[config.mk]
export PLATFORM = asap7
export DESIGN_NAME = imem_fetch_flat
export DESIGN_NICKNAME = d
export VERILOG_FILES = /design/src/rtl/imem_fetch_if.sv /design/src/rtl/imem_fetch.sv /design/src/flat_wrapper.sv
export SDC_FILE = /design/constraint.sdc
export NUM_CORES = 1
export LEC_CHECK = 0
export ABC_AREA = 1
export BUFFER_PORTS_ARGS = -buffer_cell BUFx2_ASAP7_75t_R
export CORE_ASPECT_RATIO = 0.8
export CORE_UTILIZATION = 40
export CORNER = WC
export CTS_CLUSTER_DIAMETER = 8
export DETAILED_ROUTE_END_ITERATION = 10
export PLACE_DENSITY = 0.72
export SLEW_MARGIN = 20
export SYNTH_ARGS = -nofsm -noshare
export SYNTH_HDL_FRONTEND = slang
export SYNTH_SLANG_ARGS = --single-unit
[constraint.sdc]
# times in ps, capacitances in fF
create_clock -name clk -period 1170 [get_ports clk]
set_input_delay 0 -clock clk [delete_from_list [all_inputs] [get_ports clk]]
set_output_delay 0 -clock clk [all_outputs]
set_load 5 [all_outputs]
[src/rtl/imem_fetch_if.sv]
// Fetch-unit bus bundle: redirect/fetch control, instruction memory port and
// the decoupled instruction output toward decode.
interface imem_fetch_if;
  logic        fetch_en;
  logic        redirect_valid;
  logic [23:0] redirect_pc;
  logic [23:0] imem_addr;
  logic [23:0] imem_data;
  logic        out_valid;
  logic        out_ready;
  logic [23:0] out_instr;
  logic [23:0] out_pc;

  // Fetch unit side
  modport slave (
    input  fetch_en, redirect_valid, redirect_pc, imem_data, out_ready,
    output imem_addr, out_valid, out_instr, out_pc
  );

  // Core / memory / decode side
  modport master (
    output fetch_en, redirect_valid, redirect_pc, imem_data, out_ready,
    input  imem_addr, out_valid, out_instr, out_pc
  );
endinterface

[src/rtl/imem_fetch.sv]
// Instruction fetch: issues one word address per cycle to a 1-cycle-latency
// memory and buffers responses in a 2-entry FIFO. Issue is throttled so that
// buffered + in-flight never exceeds the FIFO depth, so responses never drop.
module imem_fetch #(
  parameter logic [23:0] RESET_PC = 24'h000000,
  parameter int          DEPTH    = 2
) (
  input  logic       clk,
  input  logic       rst_n,
  imem_fetch_if.slave bus
);

  logic [23:0] r_pc;
  logic        r_inflight;
  logic [23:0] r_ipc;
  logic        r_kill;
  logic [1:0]  r_count;
  logic [23:0] r_epc [DEPTH];
  logic [23:0] r_ein [DEPTH];

  logic        w_pop;
  logic        w_issue;
  logic        w_wr;
  logic        w_slot;
  logic [2:0]  w_occ;

  // Occupancy after this edge's pop, counting the response still in flight.
  assign w_pop   = bus.out_valid & bus.out_ready;
  assign w_occ   = {1'b0, r_count} + {2'b0, r_inflight} - {2'b0, w_pop};
  assign w_issue = bus.fetch_en & ~bus.redirect_valid & (w_occ < 3'(DEPTH));
  // A redirect flushes the buffer, so the response landing with it is dropped.
  assign w_wr    = r_inflight & ~r_kill & ~bus.redirect_valid;
  // Write position is behind the head after any simultaneous pop.
  assign w_slot  = ((r_count == 2'd1) & ~w_pop) | (r_count == 2'd2);

  assign bus.imem_addr = r_pc;
  assign bus.out_valid = (r_count != 2'd0);
  assign bus.out_instr = r_ein[0];
  assign bus.out_pc    = r_epc[0];

  // PC advance, redirect, and in-flight tracking.
  always_ff @(posedge clk or negedge rst_n) begin
    if (!rst_n) begin
      r_pc       <= RESET_PC;
      r_inflight <= 1'b0;
      r_ipc      <= '0;
      r_kill     <= 1'b0;
    end else begin
      r_kill     <= bus.redirect_valid & w_issue;
      r_inflight <= w_issue;
      if (bus.redirect_valid) r_pc <= bus.redirect_pc;
      else if (w_issue)       r_pc <= r_pc + 24'd1;
      if (w_issue) r_ipc <= r_pc;
    end
  end

  // Output FIFO: entry 0 is the head; pop shifts, write lands behind head.
  always_ff @(posedge clk or negedge rst_n) begin
    if (!rst_n) begin
      r_count <= 2'd0;
      for (int i = 0; i < DEPTH; i++) begin
        r_epc[i] <= '0;
        r_ein[i] <= '0;
      end
    end else if (bus.redirect_valid) begin
      r_count <= 2'd0;
    end else begin
      if (w_pop) begin
        r_epc[0] <= r_epc[1];
        r_ein[0] <= r_ein[1];
      end
      if (w_wr) begin
        r_epc[w_slot] <= r_ipc;
        r_ein[w_slot] <= bus.imem_data;
      end
      r_count <= r_count + {1'b0, w_wr} - {1'b0, w_pop};
    end
  end

endmodule
[src/flat_wrapper.sv]
// flat-port wrapper written by rule: the top's interface ports become plain ports
module imem_fetch_flat 
#(
  parameter logic [23:0] RESET_PC = 24'h000000,
  parameter int          DEPTH    = 2
)
  (clk, rst_n, bus_fetch_en, bus_redirect_valid, bus_redirect_pc, bus_imem_data, bus_out_ready, bus_imem_addr, bus_out_valid, bus_out_instr, bus_out_pc);
  imem_fetch_if bus_i ();
  input  logic clk;
  input  logic rst_n;
  input wire logic [$bits(bus_i.fetch_en)-1:0] bus_fetch_en;
  input wire logic [$bits(bus_i.redirect_valid)-1:0] bus_redirect_valid;
  input wire logic [$bits(bus_i.redirect_pc)-1:0] bus_redirect_pc;
  input wire logic [$bits(bus_i.imem_data)-1:0] bus_imem_data;
  input wire logic [$bits(bus_i.out_ready)-1:0] bus_out_ready;
  output wire logic [$bits(bus_i.imem_addr)-1:0] bus_imem_addr;
  output wire logic [$bits(bus_i.out_valid)-1:0] bus_out_valid;
  output wire logic [$bits(bus_i.out_instr)-1:0] bus_out_instr;
  output wire logic [$bits(bus_i.out_pc)-1:0] bus_out_pc;
  assign bus_i.fetch_en = bus_fetch_en;
  assign bus_i.redirect_valid = bus_redirect_valid;
  assign bus_i.redirect_pc = bus_redirect_pc;
  assign bus_i.imem_data = bus_imem_data;
  assign bus_i.out_ready = bus_out_ready;
  assign bus_imem_addr = bus_i.imem_addr;
  assign bus_out_valid = bus_i.out_valid;
  assign bus_out_instr = bus_i.out_instr;
  assign bus_out_pc = bus_i.out_pc;
  imem_fetch #(.RESET_PC(RESET_PC), .DEPTH(DEPTH)) u_core (.clk(clk), .rst_n(rst_n), .bus(bus_i));
endmodule
# Yosys cells after proc, flatten, opt, wreduce, memory -nomap -nowiden
# Index checks and enable logic that the tools add are counted.
[classes]
n_addsub = 5
mul = 0
n_div = 0
order_cmp = 3
n_eq_ne = 2
shifts = 0
muxes = 13
bitwise_logic = 12
n_reduce_logical = 4
[ops]
columns = ["operator", "n"]
rows = [
  ["two-way mux 24 bit", 7],
  ["bitwise mux 48 bit", 2],
  ["two-way mux 48 bit", 2],
  ["adder 24 x 1 -> 24 bit, second input constant", 1],
  ["demux 24 bit (select 1 bit)", 1],
  ["bitwise AND 1 bit", 7],
  ["nonzero test 2 bit", 2],
  ["adder 2 x 1 -> 3 bit", 1],
  ["less-than comparator 3 x 2 -> 1 bit, second input constant", 1],
  ["NOT 1 bit", 3],
  ["subtractor 3 x 1 -> 3 bit", 1],
  ["adder 2 x 1 -> 2 bit", 1],
  ["equality test 2 x 1 -> 1 bit, second input constant", 1],
  ["equality test 2 bit, second input constant", 1],
  [">= comparator 2 bit, second input constant", 1],
  ["less-than comparator 2 x 1 -> 1 bit, second input constant", 1],
  ["two-way mux 2 bit", 1],
  ["NOT 1 -> 2 bit", 1],
  ["AND reduction 2 bit", 1],
  ["subtractor 2 x 1 -> 2 bit", 1],
  ["logical AND 1 bit", 1],
  ["OR 1 bit", 1],
]
[totals]
ff_bits = 148
latchBits = 0
ramBits = 0
romBits = 0
inputBits = 53
output_inout_bits = 73
word_cells = 48
memories = 0

# Depth between registers and ports, before layout
# Gate-level depths: netlist of run 1.
[depth]
depth_word = 12
ltp_mapped = 9
ltp_nobuf = 8

# Least setup slack after synthesis of run 1
# No wires, ideal clock.
[synth_path]
kind = "reg-to-reg"
startpoint = "reg u_core.r_count[1]"
endpoint = "reg u_core.r_epc (netlist bit u_core.bus.out_pc[10])"
setup_ps = 38.5
arrival_ps = 366.4
t_required_ps = 1131.5
setup_slack_ps = 765.1
stages_incl_launch_ff = 8
path_cell_list = "DFFASRHQNx1 -> NAND2x2 -> AND3x1 -> BUFx6f -> BUFx6f -> NAND2x1 -> OA21x2 -> OAI21x1"
[synth_between]
elab_chain_len = 12
elab_cells_between_ends = 17
cone_classes = "order compare: 2; eq/ne: 2; mux: 6; bitwise: 5; reduce/logical: 2"
[synth_rtl]
columns = ["item", "line_no", "rtl"]
rows = [
  ["start, declared", "imem_fetch.sv:17", "logic [1:0] r_count;"],
  ["start signal, assigned", "imem_fetch.sv:76", "r_count <= r_count + {1'b0, w_wr} - {1'b0, w_pop};"],
  ["nonzero test 2 bit (*)", "imem_fetch.sv:37", "assign bus.out_valid = (r_count != 2'd0);"],
  ["named net bus_out_valid", "flat_wrapper.sv:17", "output wire logic [$bits(bus_i.out_valid)-1:0] bus_out_valid;"],
  ["bitwise AND 1 bit (*)", "imem_fetch.sv:28", "assign w_pop = bus.out_valid & bus.out_ready;"],
  ["NOT 1 bit", "imem_fetch.sv:34", "assign w_slot = ((r_count == 2'd1) & ~w_pop) | (r_count == 2'd2);"],
  ["bitwise AND 1 bit", "imem_fetch.sv:34", ""],
  ["OR 1 bit", "imem_fetch.sv:34", ""],
  ["NOT 1 -> 2 bit (implied by the code)", "imem_fetch.sv:73", "r_epc[w_slot] <= r_ipc;"],
  [">= comparator 2 bit (implied by the code) / less-than comparator 2 x 1 -> 1 bit (equally long branches)", "imem_fetch.sv:73", ""],
  ["logical AND 1 bit (implied by the code)", "imem_fetch.sv:73", ""],
  ["two-way mux 24 bit (implied by the code)", "imem_fetch.sv:73", ""],
  ["demux 24 bit (select 1 bit)", "imem_fetch.sv:73", ""],
  ["bitwise mux 48 bit", "imem_fetch.sv:73", ""],
  ["two-way mux 48 bit (*)", "imem_fetch.sv:72", "if (w_wr) begin"],
  ["end signal, assigned by index", "imem_fetch.sv:73", ""],
  ["end, declared", "imem_fetch.sv:18", "logic [23:0] r_epc [DEPTH];"],
]
# The timed path passes the listed nets; every way through them passes the cells marked *. The select of a mux whose other input is x is not followed.
# A chain may end at the register's enable or synchronous reset.

# Worst setup path in the final report of run 1
[layout_path]
startpoint = "reg u_core.r_count[0]"
endpoint = "reg u_core.r_ipc[8]"
[layout_between]
elab_chain_len = 5
elab_cells_between_ends = 6
cone_classes = "add/sub: 2; order compare: 1; bitwise: 2; reduce/logical: 1"
[layout_rtl]
columns = ["item", "line_no", "rtl"]
rows = [
  ["parallel branches: the longest is 2 deep, another holds adder 2 x 1 -> 3 bit", "n/a", ""],
  ["subtractor 3 x 1 -> 3 bit (*)", "imem_fetch.sv:29", "assign w_occ = {1'b0, r_count} + {2'b0, r_inflight} - {2'b0, w_pop};"],
  ["less-than comparator 3 x 2 -> 1 bit (*)", "imem_fetch.sv:30", "assign w_issue = bus.fetch_en & ~bus.redirect_valid & (w_occ < 3'(DEPTH));"],
  ["bitwise AND 1 bit (*)", "imem_fetch.sv:30", ""],
  ["end signal, assigned", "imem_fetch.sv:53", "if (w_issue) r_ipc <= r_pc;"],
  ["end, declared", "imem_fetch.sv:15", "logic [23:0] r_ipc;"],
]
# Every way passes the cells marked *.

==> run metrics, run 1 <==
Finish-stage setup viols 0; Synth area leaders DFFASRHQNx1, NAND2x1, OAI21x1; Max FO, Critical Path 24; end of the worst hold path u_core.bus.imem_addr[7]$_DFFE_PN0P_; Crit Path Category reg -> reg; clock-pin slew on the worst setup and hold paths 26 ps; final WL between 2000 and 2500 um; Die H 17.65 um; ant diodes 0; register area share after synthesis 45.48%; die outline area roughly 380 um^2; most common cell after layout, fill and taps aside BUFx2; Yosys top cell area share approximately 45%; placed cells between 1,000 and 1,500; global-route wire length before repair 4005 um; Setup crit start kind flop; yosys warns 1; fin crit share 50.07%; PwrDens just over 3000 nW/um^2; Post-CTS Hold Buffers 204; CTS tree built; Max Slew Vio Count 0; vias per cell between 5 and 6; Die Wd about 22 um; # port buffers ~130; HP Start bus_redirect_pc[7]; H-tree Lvls 4; share of layout cells above drive strength 1 34.78%; drt pass-1 iters 2; status finished clean; nets@finish 1,397; vias in the first global route around 8,300; Peak Freq 1.707 GHz; Final Hold Viols 0; largest net degree at the start of global routing 97; VDD IR-drop max 0.001111 V; RSZ-0062 raised after global routing no; most frequent cells in the layout BUFx2, NAND2x1, INVx1, DFFASRHQNx1, TIEHIx1; CP Capture Type flop; Final WS setup 584.2 ps; max_cap viols 0; TNS Setup 0 ps; area of the core 300.0 um^2; Cells after Synth 933; DRC 0; skew final between 8 and 9 ps; Sink Count roughly 150; Syn Area/Cell between 0.1 and 0.15 um^2; Unique masters post-synth 26; Top Ports between 100 and 150; DRT antenna net count 0; HPWL Detailed 1666 um; num rows 57; worst slew pin tran 243.6 ps; crit path time final approximately 590 ps; Final Non-Filler Cells ~1,500; CTS max path bufs 2; Mapped Area 122.5 um^2; R2R Path Start u_core.r_count[0]$_DFF_PN0_; Iter 0 DRT Violations 182; P_leak between 1000 and 1500 nW; root buf cell BUFx4; Worst-Skew Late Latency approximately 120 ps; #FFs+latches synth 147; Initial Utilization 40.84%; CP arrival around 700 ps; synthesis-to-finish area growth 28.13%; post-CTS setup buffers 0; R2R cell count 8; pre-CTS WS 563.3 ps; reg-to-reg slack, setup between 500 and 600 ps; CTS buffer count 17; GRT Total Usage 8.177%; wire per inst 1.681 um; Worst Hold Depth 7; Min-Delay Path Class in -> reg; Placer Congestion 0.5425; worst endpoint required time 1284 ps; worst rel slew slack 23.87%; FF-to-FF End u_core.r_ipc[8]$_DFFE_PN0P_; Synth area leader DFFASRHQNx1; detailed-route via count 8,801; total grt overflow 0
registers in the layout, summed over array words and instances (netlist names):
| name | cells |
|---|---|
| u_core.bus.out_instr | 24 |
| u_core.r_epc | 24 |
| u_core.bus.out_pc | 24 |
| u_core.bus.imem_addr | 24 |
| u_core.r_inflight | 1 |
| u_core.r_ein | 24 |
| u_core.r_ipc | 24 |
| u_core.r_count | 2 |
worst max-delay path, stage by stage, from the launching register on:
cell	delay, ps
DFFASRHQNx1	136
OAI21x1	52
NAND2x1	30
NAND2x2	60
BUFx10	63
BUFx6f	38
BUFx2	104
NOR2x1	44
AO21x1	40
Yosys cell counts:
library cell and count:
AND2x2 9, AND3x1 1, AND4x1 1, AO21x1 79, AOI21x1 8, AOI22x1 5, BUFx2 72, BUFx3 17
BUFx4f 7, BUFx6f 7, DFFASRHQNx1 147, INVx1 152, INVx2 3, INVx4 1, NAND2x1 153, NAND2x2 4
NAND3x1 7, NOR2x1 105, NOR2x2 2, NOR3x1 1, OA21x2 62, OAI21x1 79, OR2x2 1, OR3x1 1
TIEHIx1 1, XOR2x2 8
per-layer routing:
layer  up-vias  wire, um  GRT usage [%]
M1        3475         -              -
M2        4792      1033          20.15
M3         447      1186          16.09
M4          87       178          2.069
M5           0        75          1.811
M6           0         0              0
M7           -         0              0
cells by family (layout without fill, tap and decap cells):
| kind of cell | after synthesis | in the layout | share of synthesized area, % |
|---|---|---|---|
| and+or+nand+nor | 285 | 285 | 21.12 |
| DFF | 147 | 147 | 45.48 |
| other | 1 | 147 | 0.03570 |
| buffers and inverters | 259 | 537 | 12.64 |
| xor gates and xnor gates | 8 | 8 | 1.047 |
| AOI/OAI and AO/OA | 233 | 233 | 19.68 |
how the worst max path moves through the flow:
stage / start / endpoint / slack, ps / cells past startpoint
2_1_floorplan: u_core.r_count[1]$_DFF_PN0_ / u_core.bus.out_pc[10]$_DFFE_PN0P_ / 765 / 7
3_3_place_gp: bus_redirect_valid / u_core.bus.imem_addr[5]$_DFFE_PN0P_ / 563 / 10
3_5_place_dp: u_core.r_count[0]$_DFF_PN0_ / u_core.r_epc[20]$_DFFE_PN0P_ / 563 / 5
4_1_cts: u_core.r_count[0]$_DFF_PN0_ / u_core.r_ein[18]$_DFFE_PN0P_ / 537 / 6
5_1_grt: u_core.r_count[0]$_DFF_PN0_ / u_core.bus.imem_addr[12]$_DFFE_PN0P_ / 562 / 9
6_report: u_core.r_count[0]$_DFF_PN0_ / u_core.r_ipc[8]$_DFFE_PN0P_ / 584 / 8
through the flow:
| stage | power, mW | hold slack [ps] | cell area, um^2 | utilization [%] |
|---|---|---|---|---|
| 3_5_place_dp | 0.3477 | 24.37 | 134.4 | 44.81 |
| 6_report | 0.4758 | 3.081 | 157.0 | 52.33 |
| 5_1_grt | 0.4929 | 0.5567 | 157.0 | 52.33 |
| 4_1_cts | 0.4772 | 0.02677 | 156.1 | 52.02 |
| 2_1_floorplan | 0.3270 | -28.25 | 128.9 | - |
| 3_3_place_gp | 0.3450 | 24.76 | 133.7 | 44.56 |
layout make-up:
class / count / area [um^2]
tap: 114 / 3.324
tie: 147 / 6.430
multi-input combinational: 526 / 51.29
inverter: 156 / 6.911
sequential: 147 / 55.72
fill: 1555 / 143.0
timing repair buffer: 349 / 26.67
clock inverter: 14 / 3.106
clock buffer: 18 / 3.543
report_power, final:
part	total [mW]	internal, mW	switching, mW
logic	0.170	0.0765	0.0927
clock network	0.112	0.0566	0.0549
registers	0.194	0.162	0.0317
Power figures use the tool's default switching activity.
==> inputs of run 2 (changes only) <==
Settings changed: PLACE_DENSITY 0.72 to 0.74.
Clock period 1170 ps to 480 ps, I/O delays scaled along.
==> run metrics, run 2 (same netlist as run 1, synthesis figures left out) <==
final WL 2458 um; H-tree Lvls 4; post-CTS setup buffers 0; die outline area 380.8 um^2; share of layout cells above drive strength 1 35.16%; Crit Path Category reg -> reg; R2R Path Start u_core.r_count[0]$_DFF_PN0_; Peak Freq 2.128 GHz; worst endpoint required time 593 ps; most used cell, CP BUFx2; ant diodes 0; Multi-input gate area 51.29 um^2; Critical path buffers and inverters 3; area of the core 300.0 um^2; # port buffers 125; register area 55.72 um^2; Setup crit start kind flop; Die H around 18 um; RSZ-0062 raised after global routing no; skew final roughly 9.0 ps; P_leak 1471 nW; root buf cell BUFx4; Top Ports 126; global-route wire length before repair 4030 um; largest net degree at the start of global routing 80; DRC 0; Finish-stage setup viols 0; Max Slew Vio Count 0; vias per cell 5.959; Max FO, Critical Path 48; crit path time final ~470 ps; Worst-Skew Late Latency 125 ps; Iter 0 DRT Violations 154; most frequent cells in the layout BUFx2, NAND2x1, INVx1, DFFASRHQNx1, TIEHIx1; Slowest-stage cell, CP DFFASRHQNx1; CP arrival 583 ps; Die Wd 21.57 um; CTS tree built; worst slew pin tran 203.7 ps; HP Start bus_fetch_en; CTS buffer count 17; status finished clean; pre-CTS WS 38.06 ps; Placer Congestion 0.5480; drt pass-1 iters 4; Crit path largest cell delay 118 ps; vias in the first global route 8,366; CP Launch Point u_core.r_count[0]$_DFF_PN0_; fin crit share 97.91%; total grt overflow 0; Final WS setup 10.01 ps; worst rel slew slack 36.36%; HPWL Detailed 1724 um; most common cell after layout, fill and taps aside BUFx2; num rows 57; DRT antenna net count 0; clock-pin slew on the worst setup and hold paths 25 ps; nets@finish 1,405; PwrDens 7373 nW/um^2; GRT Total Usage under 10%; wire per inst 1.662 um; detailed-route via count 8,813; Sink Count 147; Final Non-Filler Cells around 1,500; synthesis-to-finish area growth 27.30%; Crit path max-delay family buffers and inverters; CP Capture Type flop; TNS Setup 0 ps; total of fill cells in the finished design around 1,600; Final Hold Viols 0; max_cap viols 0; Min-Delay Path Class in -> reg; CTS max path bufs 2; Initial Utilization 40.84%; VDD IR-drop max 0.002424 V; placed cells 1,242; Cell Chain, Critical Path BUFx2, OR2x2, AND4x1, BUFx8, NOR2x1, AO21x1, BUFx2
==> run 2: power breakdown <==
part | total [mW] | internal [mW] | switching [mW]
Sequential | 0.468 | 0.395 | 0.0732
Clock | 0.263 | 0.142 | 0.122
Combinational | 0.419 | 0.187 | 0.230
Total | 1.15 | 0.724 | 0.425
==> run 2: path summary, 6_finish.rpt <==
kind,end,slack [ps],cells after the start
min,u_core.r_inflight$_DFF_PN0_,2,6
max in group asynchronous,u_core.r_ipc[23]$_DFFE_PN0P_,363,6
min in group asynchronous,u_core.r_ipc[5]$_DFFE_PN0P_,13,6
min reg2reg,u_core.bus.out_pc[6]$_DFFE_PN0P_,81,1
max reg2reg,u_core.r_ein[4]$_DFFE_PN0P_,10,7
max,u_core.r_ein[4]$_DFFE_PN0P_,10,7
==> run 2: worst reg2reg max path: cells and delay by family (launching register included) <==
family                 cells  stage delay [ps]
AOI/OAI and AO/OA          1               38
DFF                        1              118
and+or+nand+nor            3              156
buffers and inverters      3              148
==> run 2: routing by layer <==
| metal | up-vias | wire length [um] | GRT usage, % |
|---|---|---|---|
| M7 | - | 0 | 0 |
| M6 | 0 | 0 | 0 |
| M5 | 0 | 64 | 1.648 |
| M4 | 89 | 199 | 2.264 |
| M3 | 417 | 1185 | 16.27 |
| M2 | 4816 | 1009 | 19.96 |
| M1 | 3491 | - | - |
==> run 2: final cells by class <==
type | count | share of cell area, %
flip-flops and latches | 147 | 35.73
multi-input cells | 526 | 32.88
repair buffers | 357 | 17.35
inverters | 156 | 4.431
tie cells | 147 | 4.122
clock buffers | 20 | 2.468
well taps | 114 | 2.131
clock inverters | 12 | 0.8880
==> run 2: metrics by stage <==
stage | hold WS [ps] | power, mW | utilization, % | instance area, um^2
floorplan | -28.25 | 0.7954 | - | 128.9
global placement | 32.95 | 0.8436 | 45.22 | 135.7
detailed placement | 34.13 | 0.8492 | 45.22 | 135.7
CTS | 0.06904 | 1.156 | 51.96 | 155.9
global route | 0.1568 | 1.192 | 51.99 | 156.0
finish | 1.810 | 1.150 | 51.99 | 156.0
==> run 2: repair_timing <==
item / CTS / global route
setup endpoints to repair: 0 / 3
endpoints found under the hold margin: 179 / 1
hold buffers: 204 / 1
==> inputs of run 3 (changes only) <==
==> constraint.sdc (replaced) <==
# times in ps, capacitances in fF
create_clock -name clk -period 480 [get_ports clk]
set_input_delay 96 -clock clk [delete_from_list [all_inputs] [get_ports clk]]
set_output_delay 96 -clock clk [all_outputs]
set_load 5 [all_outputs]
==> run metrics, run 3 (same netlist as run 1, synthesis figures left out) <==
Peak Freq about 2.2 GHz; GRT Total Usage 7.578%; Worst-Skew Late Latency about 130 ps; vias per cell 6.145; area of the core 300.0 um^2; total grt overflow 0; detailed-route via count 8,068; largest net degree at the start of global routing 71; DRT antenna net count 0; num rows 57; Min-Delay Path Class in -> reg; RSZ-0062 raised after global routing no; CP arrival 364 ps; Placer Congestion 0.5496; M3 GRT Util 14.16%; worst slew pin tran 218.4 ps; Max Slew Vio Count 0; Slowest-stage cell, CP DFFASRHQNx1; status finished clean; CTS max path bufs 2; nets@finish 1,239; Initial Utilization 40.84%; fin crit share 95.78%; Sink Count ~150; Crit path largest cell delay between 100 and 150 ps; die outline area about 380 um^2; Critical path buffers and inverters 2; Tot Pwr about 1.1 mW; Max FO, Critical Path 4; skew final 11.86 ps; DRC 0; drt pass-1 iters 4; placed cells 1,246; max_cap viols 0; Final Hold Viols 0; M4 Track Usage GR 2.275%; ant diodes 0; CTS buffer count 17; most common cell after layout, fill and taps aside BUFx2; Top Ports 126; most frequent cells in the layout BUFx2, NAND2x1, INVx1, DFFASRHQNx1, TIEHIx1; Setup crit start kind flop; clock-pin slew on the worst setup and hold paths roughly 26 ps; vias in the first global route 7,316; TNS Setup 0 ps; worst endpoint required time approximately 380 ps; CP Capture Type output port; worst rel slew slack 31.76%; share of layout cells above drive strength 1 a little over a quarter; synthesis-to-finish area growth 17.80%; global-route wire length before repair 3690 um; root buf cell BUFx4; final WL 2327 um; wire per inst 1.772 um; Die H approximately 18 um; Finish-stage setup viols 0; Cell Chain, Critical Path BUFx2, NAND2x2, BUFx2; Iter 0 DRT Violations around 230; P_leak 1306 nW; CTS tree built; Final Non-Filler Cells 1,313; GRT Max-Usage Layer M2; H-tree Lvls 4; Crit path max-delay family flip-flops; most used cell, CP BUFx2; VDD IR-drop max 0.002467 V; PwrDens 7693 nW/um^2; crit path time final 459.7 ps; # port buffers 125; HPWL Detailed between 1500 and 2000 um; M2 Use GR between 10% and 20%; Die Wd 21.57 um; Crit Path Category reg -> out
==> run 3: worst reg2reg max path, stage delays in order (launching register included) <==
cell and delay, ps:
DFFASRHQNx1 126, AOI21x1 50, NOR2x1 35, NAND2x2 48, BUFx6f 66, BUFx6f 61, NOR2x1 19, AO21x1 38
==> run 3: path summary, 6_finish.rpt <==
kind | startpoint | end | slack [ps] | cells past startpoint
worst max-delay path | u_core.r_count[0]$_DFF_PN0_ | bus_out_valid | 20 | 3
worst min-delay path | bus_redirect_pc[9] | u_core.bus.imem_addr[9]$_DFFE_PN0P_ | 17 | 4
worst max register to register | u_core.r_count[1]$_DFF_PN0_ | u_core.r_ipc[20]$_DFFE_PN0P_ | 21 | 7
worst min register to register | u_core.bus.out_instr[0]$_DFFE_PN0P_ | u_core.bus.out_instr[0]$_DFFE_PN0P_ | 81 | 1
max in group asynchronous | rst_n | u_core.r_ipc[15]$_DFFE_PN0P_ | 271 | 4
min in group asynchronous | rst_n | u_core.r_ein[8]$_DFFE_PN0P_ | 20 | 3
==> run 3: metrics by stage <==
stage | area (um^2) | util [%] | setup slack [ps] | hold slack, ps
2_1_floorplan | 128.9 | - | 75.13 | 67.75
3_3_place_gp | 135.9 | 45.31 | 38.60 | 81.46
6_report | 144.3 | 48.11 | 20.27 | 16.55
5_1_grt | 144.3 | 48.11 | 4.783 | 12.79
4_1_cts | 142.7 | 47.55 | 11.48 | 0.2244
3_5_place_dp | 135.9 | 45.31 | 30.60 | 82.03
==> run 3: what timing repair did <==
action | CTS | global route
gates resized for setup | 0 | 0
setup buffers | 0 | 1
setup endpoints to repair | 0 | 1
hold endpoints to repair | 47 | 22
hold buffers | 12 | 22
==> run 3: cell type report <==
| cell class | instances | area (um^2) |
|---|---|---|
| multi-input combinational | 526 | 51.29 |
| inverter | 156 | 6.911 |
| clock buffer | 18 | 3.543 |
| timing repair buffer | 191 | 14.80 |
| clock inverter | 14 | 2.318 |
| fill | 1584 | 155.7 |
| tie | 147 | 6.430 |
| sequential | 147 | 55.72 |
| tap | 114 | 3.324 |
==> run 3: metal layers <==
| metal | wire length (um) | vias to the layer above |
|---|---|---|
| M4 | 186 | 92 |
| M6 | 0 | 0 |
| M2 | 991 | 4414 |
| M5 | 66 | 0 |
| M1 | - | 3159 |
| M3 | 1082 | 403 |
| M7 | 0 | - |
==> run 3: power by group <==
part	internal, mW	switching [mW]	leakage (nW)	total (mW)
combinational	0.157	0.221	853	0.379
sequential	0.394	0.0722	355	0.467
clock	0.136	0.129	98.0	0.265
